### config.mk
export PLATFORM = ihp-sg13g2
export DESIGN_NAME = jtcps1_dma_flat
export DESIGN_NICKNAME = d
export VERILOG_FILES = /design/src/rtl/jtcps1_dma_if.sv /design/src/rtl/jtcps1_dma.sv /design/src/flat_wrapper.sv
export SDC_FILE = /design/constraint.sdc
export NUM_CORES = 1
export LEC_CHECK = 0
export ABC_CLOCK_PERIOD_IN_PS = 9470
export BUFFER_PORTS_ARGS = -buffer_cell sg13g2_buf_2
export CAP_MARGIN = 15
export CORE_MARGIN = 25
export CORE_UTILIZATION = 55
export CTS_CLUSTER_SIZE = 6
export DETAILED_ROUTE_END_ITERATION = 10
export PLACE_DENSITY = 0.81
export SLEW_MARGIN = 20
export SYNTH_ARGS = -nofsm -noshare
export SYNTH_HDL_FRONTEND = slang
export SYNTH_SLANG_ARGS = --single-unit
### constraint.sdc
create_clock -name clk -period 9.47 [get_ports clk]
set_input_delay 0.947 -clock clk [delete_from_list [all_inputs] [get_ports clk]]
set_output_delay 0.947 -clock clk [all_outputs]
set_load 0.005 [all_outputs]
### src/rtl/jtcps1_dma_if.sv
// jtcps1_dma_if - bundle of every signal the CPS-A DMA block exchanges with
// the outside world: CPU register-write port, vertical blank, the 68000 bus
// handshake, the VRAM read port, the video buffer write port and the
// latched PPU registers.
//   master : the DMA block (drives busreq, VRAM request, buffer writes, regs)
//   slave  : the surrounding system (CPU, bus arbiter, VRAM, buffers)
interface jtcps1_dma_if;
    // CPU register window
    logic        cpu_cen;
    logic        ppu1_cs;
    logic [4:0]  addr;
    logic [15:0] cpu_dout;
    logic        UDSWn;
    logic        LDSWn;
    logic        LVBL;
    // 68000 bus handshake
    logic        busreq;
    logic        busack;
    // VRAM read port
    logic [16:0] vram_addr;
    logic        vram_cs;
    logic [15:0] vram_data;
    logic        vram_ok;
    // video buffer write port
    logic        buf_we;
    logic        buf_sel;
    logic [11:0] buf_addr;
    logic [15:0] buf_data;
    // PPU registers
    logic [15:0] obj_base, scr1_base, scr2_base, scr3_base, row_base, pal_base;
    logic [15:0] scr1_x, scr1_y, scr2_x, scr2_y, scr3_x, scr3_y;

    modport master (
        input  cpu_cen, ppu1_cs, addr, cpu_dout, UDSWn, LDSWn, LVBL,
        input  busack, vram_data, vram_ok,
        output busreq, vram_addr, vram_cs,
        output buf_we, buf_sel, buf_addr, buf_data,
        output obj_base, scr1_base, scr2_base, scr3_base, row_base, pal_base,
        output scr1_x, scr1_y, scr2_x, scr2_y, scr3_x, scr3_y
    );

    modport slave (
        output cpu_cen, ppu1_cs, addr, cpu_dout, UDSWn, LDSWn, LVBL,
        output busack, vram_data, vram_ok,
        input  busreq, vram_addr, vram_cs,
        input  buf_we, buf_sel, buf_addr, buf_data,
        input  obj_base, scr1_base, scr2_base, scr3_base, row_base, pal_base,
        input  scr1_x, scr1_y, scr2_x, scr2_y, scr3_x, scr3_y
    );
endinterface

### src/rtl/jtcps1_dma.sv
// jtcps1_dma - CPS-A register file and frame DMA engine.
// Latches CPU writes to the PPU register window and, once per frame (LVBL
// falling) or on a palette-base write, takes the 68000 bus and copies the
// object table / palette from VRAM into the internal video buffers.
// Ports:
//   clk  - system clock
//   rst  - asynchronous, active-high reset
//   bus  - jtcps1_dma_if.master: CPU writes, LVBL, busreq/busack, VRAM read
//          port, buffer write port and the twelve PPU registers
module jtcps1_dma #(
    parameter int OBJ_LEN = 1024,   // words per object-table copy
    parameter int PAL_LEN = 3072    // words per palette copy
) (
    input  logic          clk,
    input  logic          rst,
    jtcps1_dma_if.master  bus
);
    typedef enum logic [2:0] {IDLE, REQ, ADDR, WAIT, REL} state_t;

    state_t      r_state, w_next;
    logic [15:0] r_regs [12];
    logic        r_lvbl_l, r_obj_pend, r_pal_pend, r_sel;
    logic [16:0] r_src;
    logic [11:0] r_cnt;
    logic        r_buf_we, r_buf_sel;
    logic [11:0] r_buf_addr;
    logic [15:0] r_buf_data;

    logic        w_wr, w_pal_wr, w_lvbl_fall, w_last;
    logic        w_start, w_latch, w_busreq, w_vram_cs;
    logic [15:0] w_base;
    logic [11:0] w_len_m1;

    assign w_wr        = bus.cpu_cen & bus.ppu1_cs & (~bus.UDSWn | ~bus.LDSWn);
    assign w_pal_wr    = w_wr && (bus.addr == 5'd5);
    assign w_lvbl_fall = r_lvbl_l & ~bus.LVBL;
    assign w_base      = r_obj_pend ? r_regs[0] : r_regs[5];
    assign w_len_m1    = r_sel ? 12'(PAL_LEN - 1) : 12'(OBJ_LEN - 1);
    assign w_last      = (r_cnt == w_len_m1);

    // Register file, one byte lane at a time; indices 12-31 fall through.
    always_ff @(posedge clk or posedge rst) begin
        if (rst) begin
            for (int i = 0; i < 12; i++) r_regs[i] <= '0;
        end else begin
            for (int i = 0; i < 12; i++) begin
                if (w_wr && bus.addr == 5'(i)) begin
                    if (!bus.UDSWn) r_regs[i][15:8] <= bus.cpu_dout[15:8];
                    if (!bus.LDSWn) r_regs[i][7:0]  <= bus.cpu_dout[7:0];
                end
            end
        end
    end

    always_comb begin
        w_next    = r_state;
        w_busreq  = 1'b0;
        w_vram_cs = 1'b0;
        w_start   = 1'b0;
        w_latch   = 1'b0;
        case (r_state)
            IDLE: if (r_obj_pend || r_pal_pend) begin
                w_next  = REQ;
                w_start = 1'b1;
            end
            REQ: begin
                w_busreq = 1'b1;
                if (bus.busack) w_next = ADDR;
            end
            ADDR: begin
                // vram_ok is ignored here: it may still belong to the
                // previous word.
                w_busreq = 1'b1;
                if (bus.busack) begin
                    w_vram_cs = 1'b1;
                    w_next    = WAIT;
                end
            end
            WAIT: begin
                w_busreq = 1'b1;
                if (!bus.busack) begin
                    // Grant lost: park in ADDR so the same word is re-read
                    // once the bus returns, behind the stale-ok guard.
                    w_next = ADDR;
                end else begin
                    w_vram_cs = 1'b1;
                    if (bus.vram_ok) begin
                        w_latch = 1'b1;
                        w_next  = w_last ? REL : ADDR;
                    end
                end
            end
            REL: if (!bus.busack) w_next = IDLE;
            default: w_next = IDLE;
        endcase
    end

    always_ff @(posedge clk or posedge rst) begin
        if (rst) begin
            r_state    <= IDLE;
            r_lvbl_l   <= 1'b0;
            r_obj_pend <= 1'b0;
            r_pal_pend <= 1'b0;
            r_sel      <= 1'b0;
            r_src      <= '0;
            r_cnt      <= '0;
            r_buf_we   <= 1'b0;
            r_buf_sel  <= 1'b0;
            r_buf_addr <= '0;
            r_buf_data <= '0;
        end else begin
            r_state  <= w_next;
            r_lvbl_l <= bus.LVBL;
            r_buf_we <= 1'b0;
            // A new request in the same clk as the clear wins, so it is
            // served by a later transfer.
            r_obj_pend <= w_lvbl_fall | (r_obj_pend & ~w_start);
            r_pal_pend <= w_pal_wr | (r_pal_pend & ~(w_start & ~r_obj_pend));
            if (w_start) begin
                r_sel <= ~r_obj_pend;
                r_src <= {w_base[9:0], 7'd0};
                r_cnt <= '0;
            end
            if (w_latch) begin
                r_buf_we   <= 1'b1;
                r_buf_sel  <= r_sel;
                r_buf_addr <= r_cnt;
                r_buf_data <= bus.vram_data;
                if (!w_last) r_cnt <= r_cnt + 12'd1;
            end
        end
    end

    assign bus.busreq    = w_busreq;
    assign bus.vram_cs   = w_vram_cs;
    assign bus.vram_addr = r_src + {5'd0, r_cnt};
    assign bus.buf_we    = r_buf_we;
    assign bus.buf_sel   = r_buf_sel;
    assign bus.buf_addr  = r_buf_addr;
    assign bus.buf_data  = r_buf_data;

    assign bus.obj_base  = r_regs[0];
    assign bus.scr1_base = r_regs[1];
    assign bus.scr2_base = r_regs[2];
    assign bus.scr3_base = r_regs[3];
    assign bus.row_base  = r_regs[4];
    assign bus.pal_base  = r_regs[5];
    assign bus.scr1_x    = r_regs[6];
    assign bus.scr1_y    = r_regs[7];
    assign bus.scr2_x    = r_regs[8];
    assign bus.scr2_y    = r_regs[9];
    assign bus.scr3_x    = r_regs[10];
    assign bus.scr3_y    = r_regs[11];
endmodule

### src/flat_wrapper.sv
// flat-port wrapper written by rule: the top's interface ports become plain ports
module jtcps1_dma_flat 
#(
    parameter int OBJ_LEN = 1024,                                 
    parameter int PAL_LEN = 3072                             
)
  (clk, rst, bus_cpu_cen, bus_ppu1_cs, bus_addr, bus_cpu_dout, bus_UDSWn, bus_LDSWn, bus_LVBL, bus_busack, bus_vram_data, bus_vram_ok, bus_busreq, bus_vram_addr, bus_vram_cs, bus_buf_we, bus_buf_sel, bus_buf_addr, bus_buf_data, bus_obj_base, bus_scr1_base, bus_scr2_base, bus_scr3_base, bus_row_base, bus_pal_base, bus_scr1_x, bus_scr1_y, bus_scr2_x, bus_scr2_y, bus_scr3_x, bus_scr3_y);
  jtcps1_dma_if bus_i ();
  input  logic clk;
  input  logic rst;
  input wire logic [$bits(bus_i.cpu_cen)-1:0] bus_cpu_cen;
  input wire logic [$bits(bus_i.ppu1_cs)-1:0] bus_ppu1_cs;
  input wire logic [$bits(bus_i.addr)-1:0] bus_addr;
  input wire logic [$bits(bus_i.cpu_dout)-1:0] bus_cpu_dout;
  input wire logic [$bits(bus_i.UDSWn)-1:0] bus_UDSWn;
  input wire logic [$bits(bus_i.LDSWn)-1:0] bus_LDSWn;
  input wire logic [$bits(bus_i.LVBL)-1:0] bus_LVBL;
  input wire logic [$bits(bus_i.busack)-1:0] bus_busack;
  input wire logic [$bits(bus_i.vram_data)-1:0] bus_vram_data;
  input wire logic [$bits(bus_i.vram_ok)-1:0] bus_vram_ok;
  output wire logic [$bits(bus_i.busreq)-1:0] bus_busreq;
  output wire logic [$bits(bus_i.vram_addr)-1:0] bus_vram_addr;
  output wire logic [$bits(bus_i.vram_cs)-1:0] bus_vram_cs;
  output wire logic [$bits(bus_i.buf_we)-1:0] bus_buf_we;
  output wire logic [$bits(bus_i.buf_sel)-1:0] bus_buf_sel;
  output wire logic [$bits(bus_i.buf_addr)-1:0] bus_buf_addr;
  output wire logic [$bits(bus_i.buf_data)-1:0] bus_buf_data;
  output wire logic [$bits(bus_i.obj_base)-1:0] bus_obj_base;
  output wire logic [$bits(bus_i.scr1_base)-1:0] bus_scr1_base;
  output wire logic [$bits(bus_i.scr2_base)-1:0] bus_scr2_base;
  output wire logic [$bits(bus_i.scr3_base)-1:0] bus_scr3_base;
  output wire logic [$bits(bus_i.row_base)-1:0] bus_row_base;
  output wire logic [$bits(bus_i.pal_base)-1:0] bus_pal_base;
  output wire logic [$bits(bus_i.scr1_x)-1:0] bus_scr1_x;
  output wire logic [$bits(bus_i.scr1_y)-1:0] bus_scr1_y;
  output wire logic [$bits(bus_i.scr2_x)-1:0] bus_scr2_x;
  output wire logic [$bits(bus_i.scr2_y)-1:0] bus_scr2_y;
  output wire logic [$bits(bus_i.scr3_x)-1:0] bus_scr3_x;
  output wire logic [$bits(bus_i.scr3_y)-1:0] bus_scr3_y;
  assign bus_i.cpu_cen = bus_cpu_cen;
  assign bus_i.ppu1_cs = bus_ppu1_cs;
  assign bus_i.addr = bus_addr;
  assign bus_i.cpu_dout = bus_cpu_dout;
  assign bus_i.UDSWn = bus_UDSWn;
  assign bus_i.LDSWn = bus_LDSWn;
  assign bus_i.LVBL = bus_LVBL;
  assign bus_i.busack = bus_busack;
  assign bus_i.vram_data = bus_vram_data;
  assign bus_i.vram_ok = bus_vram_ok;
  assign bus_busreq = bus_i.busreq;
  assign bus_vram_addr = bus_i.vram_addr;
  assign bus_vram_cs = bus_i.vram_cs;
  assign bus_buf_we = bus_i.buf_we;
  assign bus_buf_sel = bus_i.buf_sel;
  assign bus_buf_addr = bus_i.buf_addr;
  assign bus_buf_data = bus_i.buf_data;
  assign bus_obj_base = bus_i.obj_base;
  assign bus_scr1_base = bus_i.scr1_base;
  assign bus_scr2_base = bus_i.scr2_base;
  assign bus_scr3_base = bus_i.scr3_base;
  assign bus_row_base = bus_i.row_base;
  assign bus_pal_base = bus_i.pal_base;
  assign bus_scr1_x = bus_i.scr1_x;
  assign bus_scr1_y = bus_i.scr1_y;
  assign bus_scr2_x = bus_i.scr2_x;
  assign bus_scr2_y = bus_i.scr2_y;
  assign bus_scr3_x = bus_i.scr3_x;
  assign bus_scr3_y = bus_i.scr3_y;
  jtcps1_dma #(.OBJ_LEN(OBJ_LEN), .PAL_LEN(PAL_LEN)) u_core (.clk(clk), .rst(rst), .bus(bus_i));
endmodule
# After elaboration in Yosys (flattened, before gate mapping)
# Cells that the tools add are included.
word_totals:
  inputBits: 46
  ram_bits: 0
  elab_cells: 137
  out_inout_bits: 241
  mem_bits_ro: 0
  reg_bits: 251
  memories: 0
  latchBits: 0
op_classes:
  n_eq_ne: 21
  mux: 22
  bitwise_logic: 15
  multipliers: 0
  addsub: 2
  shifts: 0
  n_reduce_logical: 42
  order_cmp: 0
  n_div: 0
ops:
  columns: ["op", "n"]
  rows:
  - ["$mux 12", 4]
  - ["$reduce_and 2->1", 24]
  - ["$mux 3", 7]
  - ["$eq 5x3->1 const B", 4]
  - ["$eq 5x4->1 const B", 4]
  - ["$add 17x12->17", 1]
  - ["$pmux 3 s5", 1]
  - ["$add 12x1->12 const B", 1]
  - ["$eq 12x12->1", 1]
  - ["$logic_and 1x1->1", 12]
  - ["$eq 5x2->1 const B", 2]
  - ["$mux 10", 1]
  - ["$mux 1", 9]
  - ["$and 1x1->1", 6]
  - ["$eq 3x2->1 const B", 2]
  - ["$ne 2x2->1 const B", 3]
  - ["$not 1->1", 6]
  - ["$eq 5x1->1 const B", 1]
  - ["$logic_not 5->1", 1]
  - ["$reduce_and 5->1", 1]
  - ["$eq 3x1->1 const B", 1]
  - ["$eq 3x3->1 const B", 1]
  - ["$logic_not 3->1", 1]
  - ["$ne 3x3->1 const B", 1]
  - ["other kinds (5)", 7]

# Depth between registers and ports, before layout
# Gate-level depths: netlist of the first run.
logic_depth:
  depth_word: 7
  ltp_mapped: 8

# Least setup slack after synthesis of the first run
# Ideal clock, no wire load.
synth_timing:
  path_type: "input port to output port"
  start: "in bus_busack"
  end: "out bus_vram_cs"
  slack_ns: 7.423
  required_ns: 8.523
  stages: 2
  arrival_ns: 1.100
  path_cell_list: "nand2b_1 nor2_1"
synth_between:
  elab_chain_cells: 2
synth_rtl:
  columns: ["element", "line", "source"]
  rows:
  - ["start: declaration", "flat_wrapper.sv:18", "input wire logic [$bits(bus_i.busack)-1:0] bus_busack;"]
  - ["$mux 1", "jtcps1_dma.sv:74, jtcps1_dma.sv:81", null]
  - ["$mux 1", null, null]
  - ["end: declaration", "flat_wrapper.sv:23", "output wire logic [$bits(bus_i.vram_cs)-1:0] bus_vram_cs;"]
# Every way passes these cells.

# Final worst setup path of the first run
layout_timing:
  start: "in bus_UDSWn"
  end: "reg u_core.r_regs, in the netlist u_core.bus.pal_base[12]"
layout_between:
  elab_chain_cells: 5
layout_rtl:
  columns: ["element", "line", "source"]
  rows:
  - ["start: declaration", "flat_wrapper.sv:15", "input wire logic [$bits(bus_i.UDSWn)-1:0] bus_UDSWn;"]
  - ["$not 1->1 (no source line) *", null, null]
  - ["$or 1x1->1", "jtcps1_dma.sv:34", "assign w_wr = bus.cpu_cen & bus.ppu1_cs & (~bus.UDSWn | ~bus.LDSWn);"]
  - ["$and 1x1->1", "jtcps1_dma.sv:34", null]
  - ["$logic_and 1x1->1", "jtcps1_dma.sv:47", "if (w_wr && bus.addr == 5'(i)) begin"]
  - ["$reduce_and 2->1 (no source line) *", null, null]
  - ["end signal: indexed assignment", "jtcps1_dma.sv:48", "if (!bus.UDSWn) r_regs[i][15:8] <= bus.cpu_dout[15:8];"]
  - ["end signal: indexed assignment", "jtcps1_dma.sv:49", "if (!bus.LDSWn) r_regs[i][7:0] <= bus.cpu_dout[7:0];"]
  - ["end: declaration", "jtcps1_dma.sv:21", "logic [15:0] r_regs [12];"]
# Mark *: on every way between the ends. The rest lies on a longest branch, timed or not.
# A chain may end at the register's enable or synchronous reset.

==> results.json, run 1 <==
{
  "outcome": "completed",
  "ant_nets": 0,
  "vias": 6792,
  "critPathCapture": "u_core.bus.pal_base[12]",
  "setup_tns_ps": 0,
  "cp.buffers_inverters": 1,
  "cts_buffer_depth": 3,
  "syn_avg_cell_area_um2": 25.3,
  "wl_per_cell_um": 37.7,
  "grt-ovfl-total": 0,
  "ys_seq_area_frac": 0.647,
  "drc_errors": 0,
  "hold_viol_final": 0,
  "port_buffers": 286,
  "grt_max_degree": 9,
  "multiInputGateArea_um2": 5900,
  "io_pins": 287,
  "clkPwrFrac": 0.390,
  "cts_hold_buffers": 0,
  "power_leakage_nw": 831,
  "synth_largest_area_cell": "dfrbpq_1",
  "gp_congestion": 0.601,
  "layout.area.seq_um2": 12300,
  "p_per_area_nw_per_um2": 123,
  "fillerInstances": 1352,
  "cts_buffers": 51,
  "syn-num-nets": 797,
  "final_common_cell": "buf_2",
  "antenna_cells": 0,
  "die_h_um": 236,
  "placed_cell_area_um2": 21400,
  "cts_tree": "built",
  "layout_common_cells": "286 x buf_2, 251 x dfrbpq_1, 221 x mux2_1",
  "syn_area_um2": 19000,
  "final_util": 0.707,
  "comb_power_share": 0.062,
  "path_clk_slew_ps": 20,
  "crit_family": "simple AND/OR/NAND/NOR gates",
  "fp.dieW_um": 236,
  "cp-startpoint": "bus_UDSWn",
  "finalCriticalPeriod_ps": 2370,
  "routedLengthmetal2_um": 21700,
  "root_buffer": "buf_8",
  "swShare": 0.158,
  "hpwl_um": 32500,
  "cp-start-kind": "input port",
  "p_seq_frac": 0.548,
  "final_max_slew_viol_count": 0,
  "fin_nets": 1141,
  "pre_cts_ws_ps": 6740,
  "yosysWarnings": 1,
  "slowest_stage": "nor3_1",
  "reg2reg_to": "u_core.r_state[1]",
  "h-tree-depth": 3,
  "well_tap_count": 0,
  "dieArea_um2": 55700,
  "dr_wl_metal4_um": 856,
  "cp-end-kind": "flip-flop",
  "antenna_found_initial": 0,
  "p_int_mw": 2.46,
  "post_cts_resized": 0,
  "insertion_delay_ps": 310,
  "drt_iter0_markers": 367,
  "core_um2": 33600,
  "irDropWorstVdd_v": 0.00189,
  "relSlewSlack": 0.684,
  "track_usage": 0.0965,
  "synth_top_area_share": 0.647,
  "cap_viol_max_count": 0,
  "grt_pass1_wl_um": 59800,
  "drv_fanout": 0,
  "synth_area_leaders": "dfrbpq_1 65%, mux2_1 21%, nand2_1 1.4%",
  "vias_per_cell": 6.17,
  "cp.depth": 6,
  "p_sw_mw": 0.463,
  "drive_gt1_frac": 0.318,
  "required_ps": 9650,
  "synth-main-ff-cell": "dfrbpq_1",
  "area_delta_synth_final_pct": 25.1,
  "top_layer_used": "Metal5",
  "fp-row-count": 48,
  "cp_cell_sequence": "buf_2 > a21oi_2 > nand4_1 > nand3b_1 > nor3_1 > mux2_1",
  "r2r_slack_ps": 7990,
  "post-cts-setup-buffers": 0,
  "r2r-start": "u_core.r_cnt[4]",
  "dr_wl_metal3_um": 18900,
  "cts_sinks": 251,
  "synth_cell_types": 31,
  "grt_setup_unrepaired": "false",
  "finClkSkew_ps": 8.61,
  "wirelength_um": 41400,
  "crit_type": "input port to flip-flop",
  "min_period_over_period": 0.250,
  "cp_data_arrival_time_ps": 2550,
  "max_stage_delay_ps": 600,
  "start_util": 0.566,
  "rr_worst_depth": 6,
  "fmax_mhz": 422,
  "setup_viol": 0,
  "tightest_slew_ps": 791,
  "grt_pass1_vias": 7392,
  "fin_ws_ps": 7100,
  "synthCells": 751,
  "synth-seq-cells": 251,
  "final_area_um2": 23800,
  "min-delay-path-class": "flip-flop to flip-flop",
  "dr.pass1.iters": 5,
  "critPathMaxFanout": 8
}
-- through the flow --
stage                     std cells  power, mW  hold WS, ps
after floorplan                 751       1.70          272
after CTS                      1100       2.93          309
after global placement         1042       1.79          294
final                          1100       2.92          303
after detailed placement       1042       1.79          303
after global routing           1100       2.99          318
-- synth_stat cells (2+ instances only) --
| library cell | number |
|---|---|
| nand3b_1 | 2 |
| a22oi_1 | 2 |
| nand2_1 | 37 |
| buf_4 | 18 |
| or2_1 | 3 |
| nor3_2 | 5 |
| xor2_1 | 5 |
| nand4_1 | 5 |
| xnor2_1 | 11 |
| a21o_1 | 3 |
| nor2_1 | 22 |
| nand2b_1 | 6 |
| and2_1 | 4 |
| dfrbpq_1 | 251 |
| nor2b_1 | 17 |
| o21ai_1 | 22 |
| nand3_1 | 9 |
| nor3_1 | 14 |
| mux2_1 | 221 |
| and3_1 | 2 |
| a21oi_1 | 25 |
| buf_1 | 34 |
| buf_2 | 9 |
| inv_1 | 11 |
| buf_8 | 7 |
-- metal layers --
metal | GRT usage | vias to the layer above
Metal1 | - | 3487
Metal2 | 0.238 | 3201
Metal3 | 0.155 | 102
Metal4 | 0.00174 | 2
Metal5 | 0 | -
-- cell families after synthesis --
group	synth area share
flops	0.647
mux	0.211
simple gates	0.0602
buf+inv	0.0428
compound gates	0.0271
xor+xnor	0.0122
-- power groups by stage --
stage                     clock (mW)  combinational, mW  sequential (mW)
after floorplan                    0             0.0771             1.62
after global placement             0              0.180             1.61
after detailed placement           0              0.183             1.61
after CTS                       1.15              0.185             1.60
after global routing            1.19              0.198             1.61
final                           1.14              0.182             1.60
-- worst min path at each step --
stage | endpoint | startpoint | depth (start not counted) | slack, ps
2_1_floorplan | u_core.r_src[16] | u_core.r_src[16] | 2 | 270
3_3_place_gp | u_core.bus.buf_addr[0] | u_core.bus.buf_addr[0] | 2 | 290
3_5_place_dp | u_core.r_src[16] | u_core.r_src[16] | 2 | 300
4_1_cts | u_core.r_src[16] | u_core.r_src[16] | 2 | 310
5_1_grt | u_core.r_sel | u_core.r_sel | 2 | 320
6_report | u_core.r_src[16] | u_core.r_src[16] | 2 | 300
-- worst reg2reg max path, stage by stage, from the launching register on --
cell and delay, ps:
dfrbpq_1 250, nand3_1 140, nor4_1 340, and2_1 190, buf_1 190, and4_1 210, nor3_1 40
-- layout make-up --
class | instances | share of cell area
flip-flops and latches | 251 | 0.517
inverters | 11 | 0.00252
clock inverters | 1 | 0.000229
repair buffers | 359 | 0.131
multi-input cells | 421 | 0.248
clock buffers | 57 | 0.100
Note: power is estimated with default switching activity, not from simulation.
==> inputs of run 2 (changes only) <==
Settings changed: ABC_AREA from default to 1, ABC_CLOCK_PERIOD_IN_PS 9470 to 2050, CORE_UTILIZATION 55 to 48, PLACE_DENSITY 0.81 to 0.75.
Clock period 9.47 ns to 2.05 ns, I/O delays scaled along.
==> run 2 against run 1 <==
  * Cell count grew 25%
  * Non-clock buffer count up 58
  * Sequential power rose to 5.0 times the previous value
  * Global-route usage barely moved
  * Wire length rose by 10%
  * Flip-flop and latch count stayed put
  * Via count grew 21%
  * Total power grew to 5.1 times the previous value
  * Clock skew down 2.3 ps
  * Die area is 9.1% higher
  * Sequential share of layout area decreased by 0.32 points
  * First-iteration DRC count grew 32%
  * Largest power group unchanged
==> results.json, run 2 <==
{
  "synth_top_area_share": 0.664,
  "syn_avg_cell_area_um2": 19.1,
  "fmax_mhz": 537,
  "grt-ovfl-total": 0,
  "syn_area_um2": 18500,
  "fp-row-count": 51,
  "cts_buffers": 51,
  "outcome": "completed",
  "wl_per_cell_um": 33.4,
  "final_area_um2": 23900,
  "p_per_area_nw_per_um2": 629,
  "setup_tns_ps": 0,
  "place_inst": 1310,
  "cts_sinks": 251,
  "final_common_cell": "buf_2",
  "power_leakage_nw": 1060,
  "path_clk_slew_ps": 20,
  "drc_errors": 0,
  "irDropWorstVdd_v": 0.0132,
  "grt_max_degree": 9,
  "cp-start-kind": "flip-flop",
  "yosysWarnings": 1,
  "synth_area_leaders": "dfrbpq_1 66%, o21ai_1 11%, nand2_1 9.3%",
  "min_period_over_period": 0.909,
  "synth_cell_types": 25,
  "well_tap_count": 0,
  "fin_cells": 1371,
  "finClkSkew_ps": 6.29,
  "area_delta_synth_final_pct": 29.2,
  "cp_data_arrival_time_ps": 1660,
  "core_um2": 37800,
  "placed_cell_area_um2": 21500,
  "yosysMostFrequentCell": "dfrbpq_1",
  "fin_nets": 1412,
  "synthCells": 972,
  "gr-max-usage-layer": "Metal2",
  "grt_pass1_wl_um": 66400,
  "layout.area.seq_um2": 12300,
  "cap_viol_max_count": 0,
  "cts_tree": "built",
  "drive_gt1_frac": 0.267,
  "track_usage": 0.0962,
  "use_metal3": 0.167,
  "syn-num-nets": 1018,
  "dieArea_um2": 60700,
  "finalCriticalPeriod_ps": 1860,
  "synth_largest_area_cell": "dfrbpq_1",
  "critPathMaxFanout": 4,
  "drt_iter0_markers": 483,
  "setup_viol": 0,
  "drv_fanout": 0,
  "fillerInstances": 1790,
  "cts_buffer_depth": 3,
  "r2r_slack_ps": 240,
  "gp_congestion": 0.604,
  "port_buffers": 286,
  "vias": 8200,
  "dr.pass1.iters": 5,
  "root_buffer": "buf_8",
  "antenna_found_initial": 0,
  "ant_nets": 0,
  "min-delay-path-class": "input port to flip-flop",
  "synth-seq-cells": 251,
  "final_util": 0.634,
  "antenna_cells": 0,
  "ys_seq_area_frac": 0.664,
  "synth-main-ff-cell": "dfrbpq_1",
  "insertion_delay_ps": 310,
  "layout_common_cells": "298 x buf_2, 250 x dfrbpq_1, 237 x nand2_1",
  "relSlewSlack": 0.860,
  "fp.dieW_um": 246,
  "grt_setup_unrepaired": "false",
  "multiInputGateArea_um2": 5420,
  "final_max_slew_viol_count": 0,
  "hold_viol_final": 0,
  "globalRoutemetal2Util": 0.223,
  "die_h_um": 246,
  "grt_pass1_vias": 8350,
  "wirelength_um": 45700,
  "h-tree-depth": 3,
  "required_ps": 1850,
  "hpwl_um": 35900,
  "synth_common_cells": "251 x dfrbpq_1, 237 x nand2_1, 215 x o21ai_1, 71 x buf_1, 40 x inv_1",
  "crit_type": "flip-flop to output pin",
  "vias_per_cell": 5.98,
  "start_util": 0.491,
  "tightest_slew_ps": 350,
  "use_metal4": 0.0000706,
  "cp-end-kind": "output pin",
  "io_pins": 287
}
run 2: cell types whose count changed after synthesis, sizes merged, moves of 9 or more:
cell and change:
a21oi -9, o21ai +193, mux2 -196, nand2 +200, nand2b +9, inv +29, nand3 +15, nor3 -15
run 2: power by group:
group | internal [mW] | switching [mW]
Sequential | 7.62 | 0.317
Combinational | 0.857 | 0.936
Clock | 3.70 | 1.61
run 2: worst paths after layout:
kind,start,end,cells past startpoint
min reg2reg,u_core.r_lvbl_l,u_core.r_obj_pend,2
max in group asynchronous,rst,u_core.bus.row_base[13],5
min in group asynchronous,rst,u_core.bus.scr1_base[13],3
min,bus_vram_data[13],u_core.bus.buf_data[13],2
max,u_core.r_cnt[7],bus_vram_addr[15],12
max reg2reg,u_core.r_cnt[0],u_core.r_cnt[10],11
run 2: routing by layer:
layer   up-vias  wire length (um)
Metal1     4200                 -
Metal2     3834             22500
Metal3      163             22100
Metal4        3              1030
Metal5        -                12
run 2: repair_timing:
action | 4_1_cts | 5_1_grt
resized for setup | 0 | 2
setup buffers | 0 | 2
setup endpoints to repair | 0 | 2
hold buffers | 1 | 0
endpoints found under the hold margin | 1 | 0
run 2: logic make-up after synthesis:
| kind of cell | synth area share |
|---|---|
| xor+xnor | 0.0157 |
| buf+inv | 0.0436 |
| mux | 0.0246 |
| compound gates | 0.120 |
| flops | 0.664 |
| simple gates | 0.132 |
run 2: critical path: stages, from the launching register on:
cell and delay (ps):
dfrbpq_1 210, nand2_1 100, o21ai_1 130, nand2_1 70, nand2_1 80, nand2_1 70, nand2_1 60, nand2_1 70
nand2_1 60, nand3_1 120, nor2b_2 90, xor2_1 170, buf_2 120
run 2: stage by stage:
step	hold WS (ps)	setup slack [ps]	total power, mW
3_3_place_gp	276	370	9.71
3_5_place_dp	274	278	9.77
5_1_grt	59.6	6.58	15.5
6_report	92.0	188	15.0
4_1_cts	68.8	47.9	15.1
2_1_floorplan	237	534	8.85
run 2: layout make-up:
class                   count  share of cell area
clock buffers              57              0.0999
clock inverters             1            0.000227
inverters                  40             0.00933
multi-input cells         605               0.226
flip-flops and latches    251               0.514
repair buffers            417               0.150
==> inputs of run 3 (changes only) <==
Settings changed: CORE_ASPECT_RATIO from default to 2.
==> run 3 against run 2 <==
  * Via count rose by 1.7%
  * Register-to-register slack improved by 110 ps
  * Cell count rose by 0.36%
  * Design area barely moved
  * Clock skew fell by 2.9 ps
  * First-iteration DRC count fell by 8.5%
  * Clock power barely moved
  * Critical path type unchanged
  * Combinational power barely moved
  * Die area rose by 2.0%
  * Count of clock-buffer cells in the layout did not move
  * Worst hold slack improved by 3.0 ps
==> results.json, run 3 (synthesized netlist as in run 2, its figures left out) <==
{
  "fillerInstances": 1827,
  "critPathMaxFanout": 4,
  "io_pins": 287,
  "start_util": 0.485,
  "fmax_mhz": 541,
  "r2r_slack_ps": 350,
  "pre_cts_ws_ps": 336,
  "grt_max_degree": 9,
  "multiInputGateArea_um2": 5420,
  "p_sw_mw": 2.84,
  "grt_pass1_vias": 8245,
  "min_period_over_period": 0.902,
  "insertion_delay_ps": 310,
  "fp-row-count": 73,
  "drive_gt1_frac": 0.263,
  "finalCriticalPeriod_ps": 1850,
  "top_layer_used": "Metal4",
  "dieArea_um2": 61900,
  "dr.pass1.iters": 4,
  "min-delay-path-class": "input port to flip-flop",
  "well_tap_count": 0,
  "port_buffers": 286,
  "p_int_mw": 12.2,
  "cts_sinks": 251,
  "fin_cells": 1376,
  "r2r-start": "u_core.r_cnt[0]",
  "cp-start-kind": "flip-flop",
  "gp_congestion": 0.608,
  "drv_fanout": 0,
  "cts_buffer_depth": 3,
  "cp-startpoint": "u_core.r_cnt[7]",
  "die_h_um": 328,
  "dr_wl_metal4_um": 1450,
  "drc_errors": 0,
  "irDropWorstVdd_v": 0.0113,
  "crit_type": "flip-flop to output pin",
  "root_buffer": "buf_8",
  "antenna_cells": 0,
  "outcome": "completed",
  "wl_per_cell_um": 33.7,
  "track_usage": 0.0972,
  "relSlewSlack": 0.846,
  "hold_viol_final": 0,
  "path_clk_slew_ps": 20,
  "p_seq_frac": 0.528,
  "tightest_slew_ps": 386,
  "required_ps": 1850,
  "reg2reg_to": "u_core.r_cnt[5]",
  "place_inst": 1315,
  "hold-path-endpoint": "u_core.bus.buf_data[15]",
  "wirelength_um": 46400,
  "fin_nets": 1417,
  "hpwl_um": 37000,
  "clkPwrFrac": 0.352,
  "core_um2": 38100,
  "drt_iter0_markers": 442,
  "power_leakage_nw": 1080,
  "dr_wl_metal3_um": 20500,
  "vias": 8341,
  "setup_viol": 0,
  "fin_ws_ps": 200,
  "h-tree-depth": 3,
  "area_delta_synth_final_pct": 29.3,
  "routedLengthmetal2_um": 24500,
  "comb_power_share": 0.120,
  "cp-end-kind": "output pin",
  "layout_common_cells": "292 x buf_2, 248 x dfrbpq_1, 235 x nand2_1",
  "ant_nets": 0,
  "swShare": 0.189,
  "grt-ovfl-total": 0,
  "cap_viol_max_count": 0,
  "hp-start": "bus_vram_data[15]",
  "cp_data_arrival_time_ps": 1650,
  "finClkSkew_ps": 3.39,
  "cts_buffers": 51,
  "antenna_found_initial": 0,
  "cts_tree": "built",
  "rr_worst_depth": 10,
  "final_common_cell": "buf_2",
  "final_max_slew_viol_count": 0,
  "vias_per_cell": 6.06,
  "grt_pass1_wl_um": 66700,
  "fp.dieW_um": 189,
  "hold_path_depth": 2,
  "p_per_area_nw_per_um2": 627,
  "layout.area.seq_um2": 12300
}
[run 3: changes by cell type in the layout (fill, tap and decap cells not counted)]
cell,change
buf_8,-1
nand2_1,-2
buf_2,-6
nand2_2,+2
dfrbpq_2,+2
nor2b_2,-1
buf_1,+12
nor2b_1,+1
dfrbpq_1,-2
[run 3: worst max-delay path: stages, from the launching register on]
cell and delay (ps):
dfrbpq_2 210, nand2_2 70, o21ai_1 170, nand2_1 90, nand2_1 60, nand2_1 60
nand2_1 80, nand2_2 60, nand2_1 60, nand3_1 120, nor2b_1 120, nand3_1 100
nand2_1 50, buf_2 80
[run 3: stage by stage]
stage / total power [mW] / util / cell area (um2) / TNS [ps] / hold WS (ps)
3_3_place_gp: 9.71 / 0.564 / 21500 / 0 / 276
5_1_grt: 15.5 / 0.628 / 23900 / -0.981 / 58.9
2_1_floorplan: 8.85 / - / 18500 / 0 / 237
4_1_cts: 15.1 / 0.627 / 23900 / 0 / 67.3
3_5_place_dp: 9.76 / 0.564 / 21500 / 0 / 280
6_report: 15.0 / 0.628 / 23900 / 0 / 95.0
[run 3: power groups by stage]
| stage | logic (mW) | clock network [mW] | registers [mW] |
|---|---|---|---|
| global placement | 1.75 | 0 | 7.96 |
| CTS | 1.81 | 5.32 | 7.94 |
| detailed placement | 1.78 | 0 | 7.98 |
| floorplan | 0.935 | 0 | 7.91 |
| global route | 1.99 | 5.50 | 7.98 |
| finish | 1.80 | 5.29 | 7.93 |
[run 3: layout make-up]
| cell class | count | share of cell area |
|---|---|---|
| clock buffers | 57 | 0.0998 |
| clock inverters | 1 | 0.000227 |
| inverters | 40 | 0.00932 |
| multi-input cells | 605 | 0.226 |
| flip-flops and latches | 251 | 0.514 |
| repair buffers | 422 | 0.150 |
[run 3: repair_timing]
item | 4_1_cts | 5_1_grt
endpoints found under the hold margin | 1 | 0
endpoints found under the setup margin | 0 | 2
resized for setup | 0 | 5
setup buffers | 0 | 2
hold buffers | 1 | 0
[run 3: per-layer routing]
layer | global-route usage | vias to the layer above
Metal1 | - | 4225
Metal2 | 0.249 | 3980
Metal3 | 0.148 | 136
Metal4 | 0.00358 | 0
Metal5 | 0 | -
[run 3: how the worst max path moves through the flow]
stage,slack (ps),depth (start not counted),end
finish,200,13,bus_vram_addr[16]
CTS,70,13,bus_vram_addr[16]
global route,-1,13,bus_vram_addr[16]
global placement,390,9,u_core.bus.pal_base[5]
detailed placement,340,9,u_core.bus.pal_base[5]
floorplan,530,1,u_core.bus.buf_addr[0]
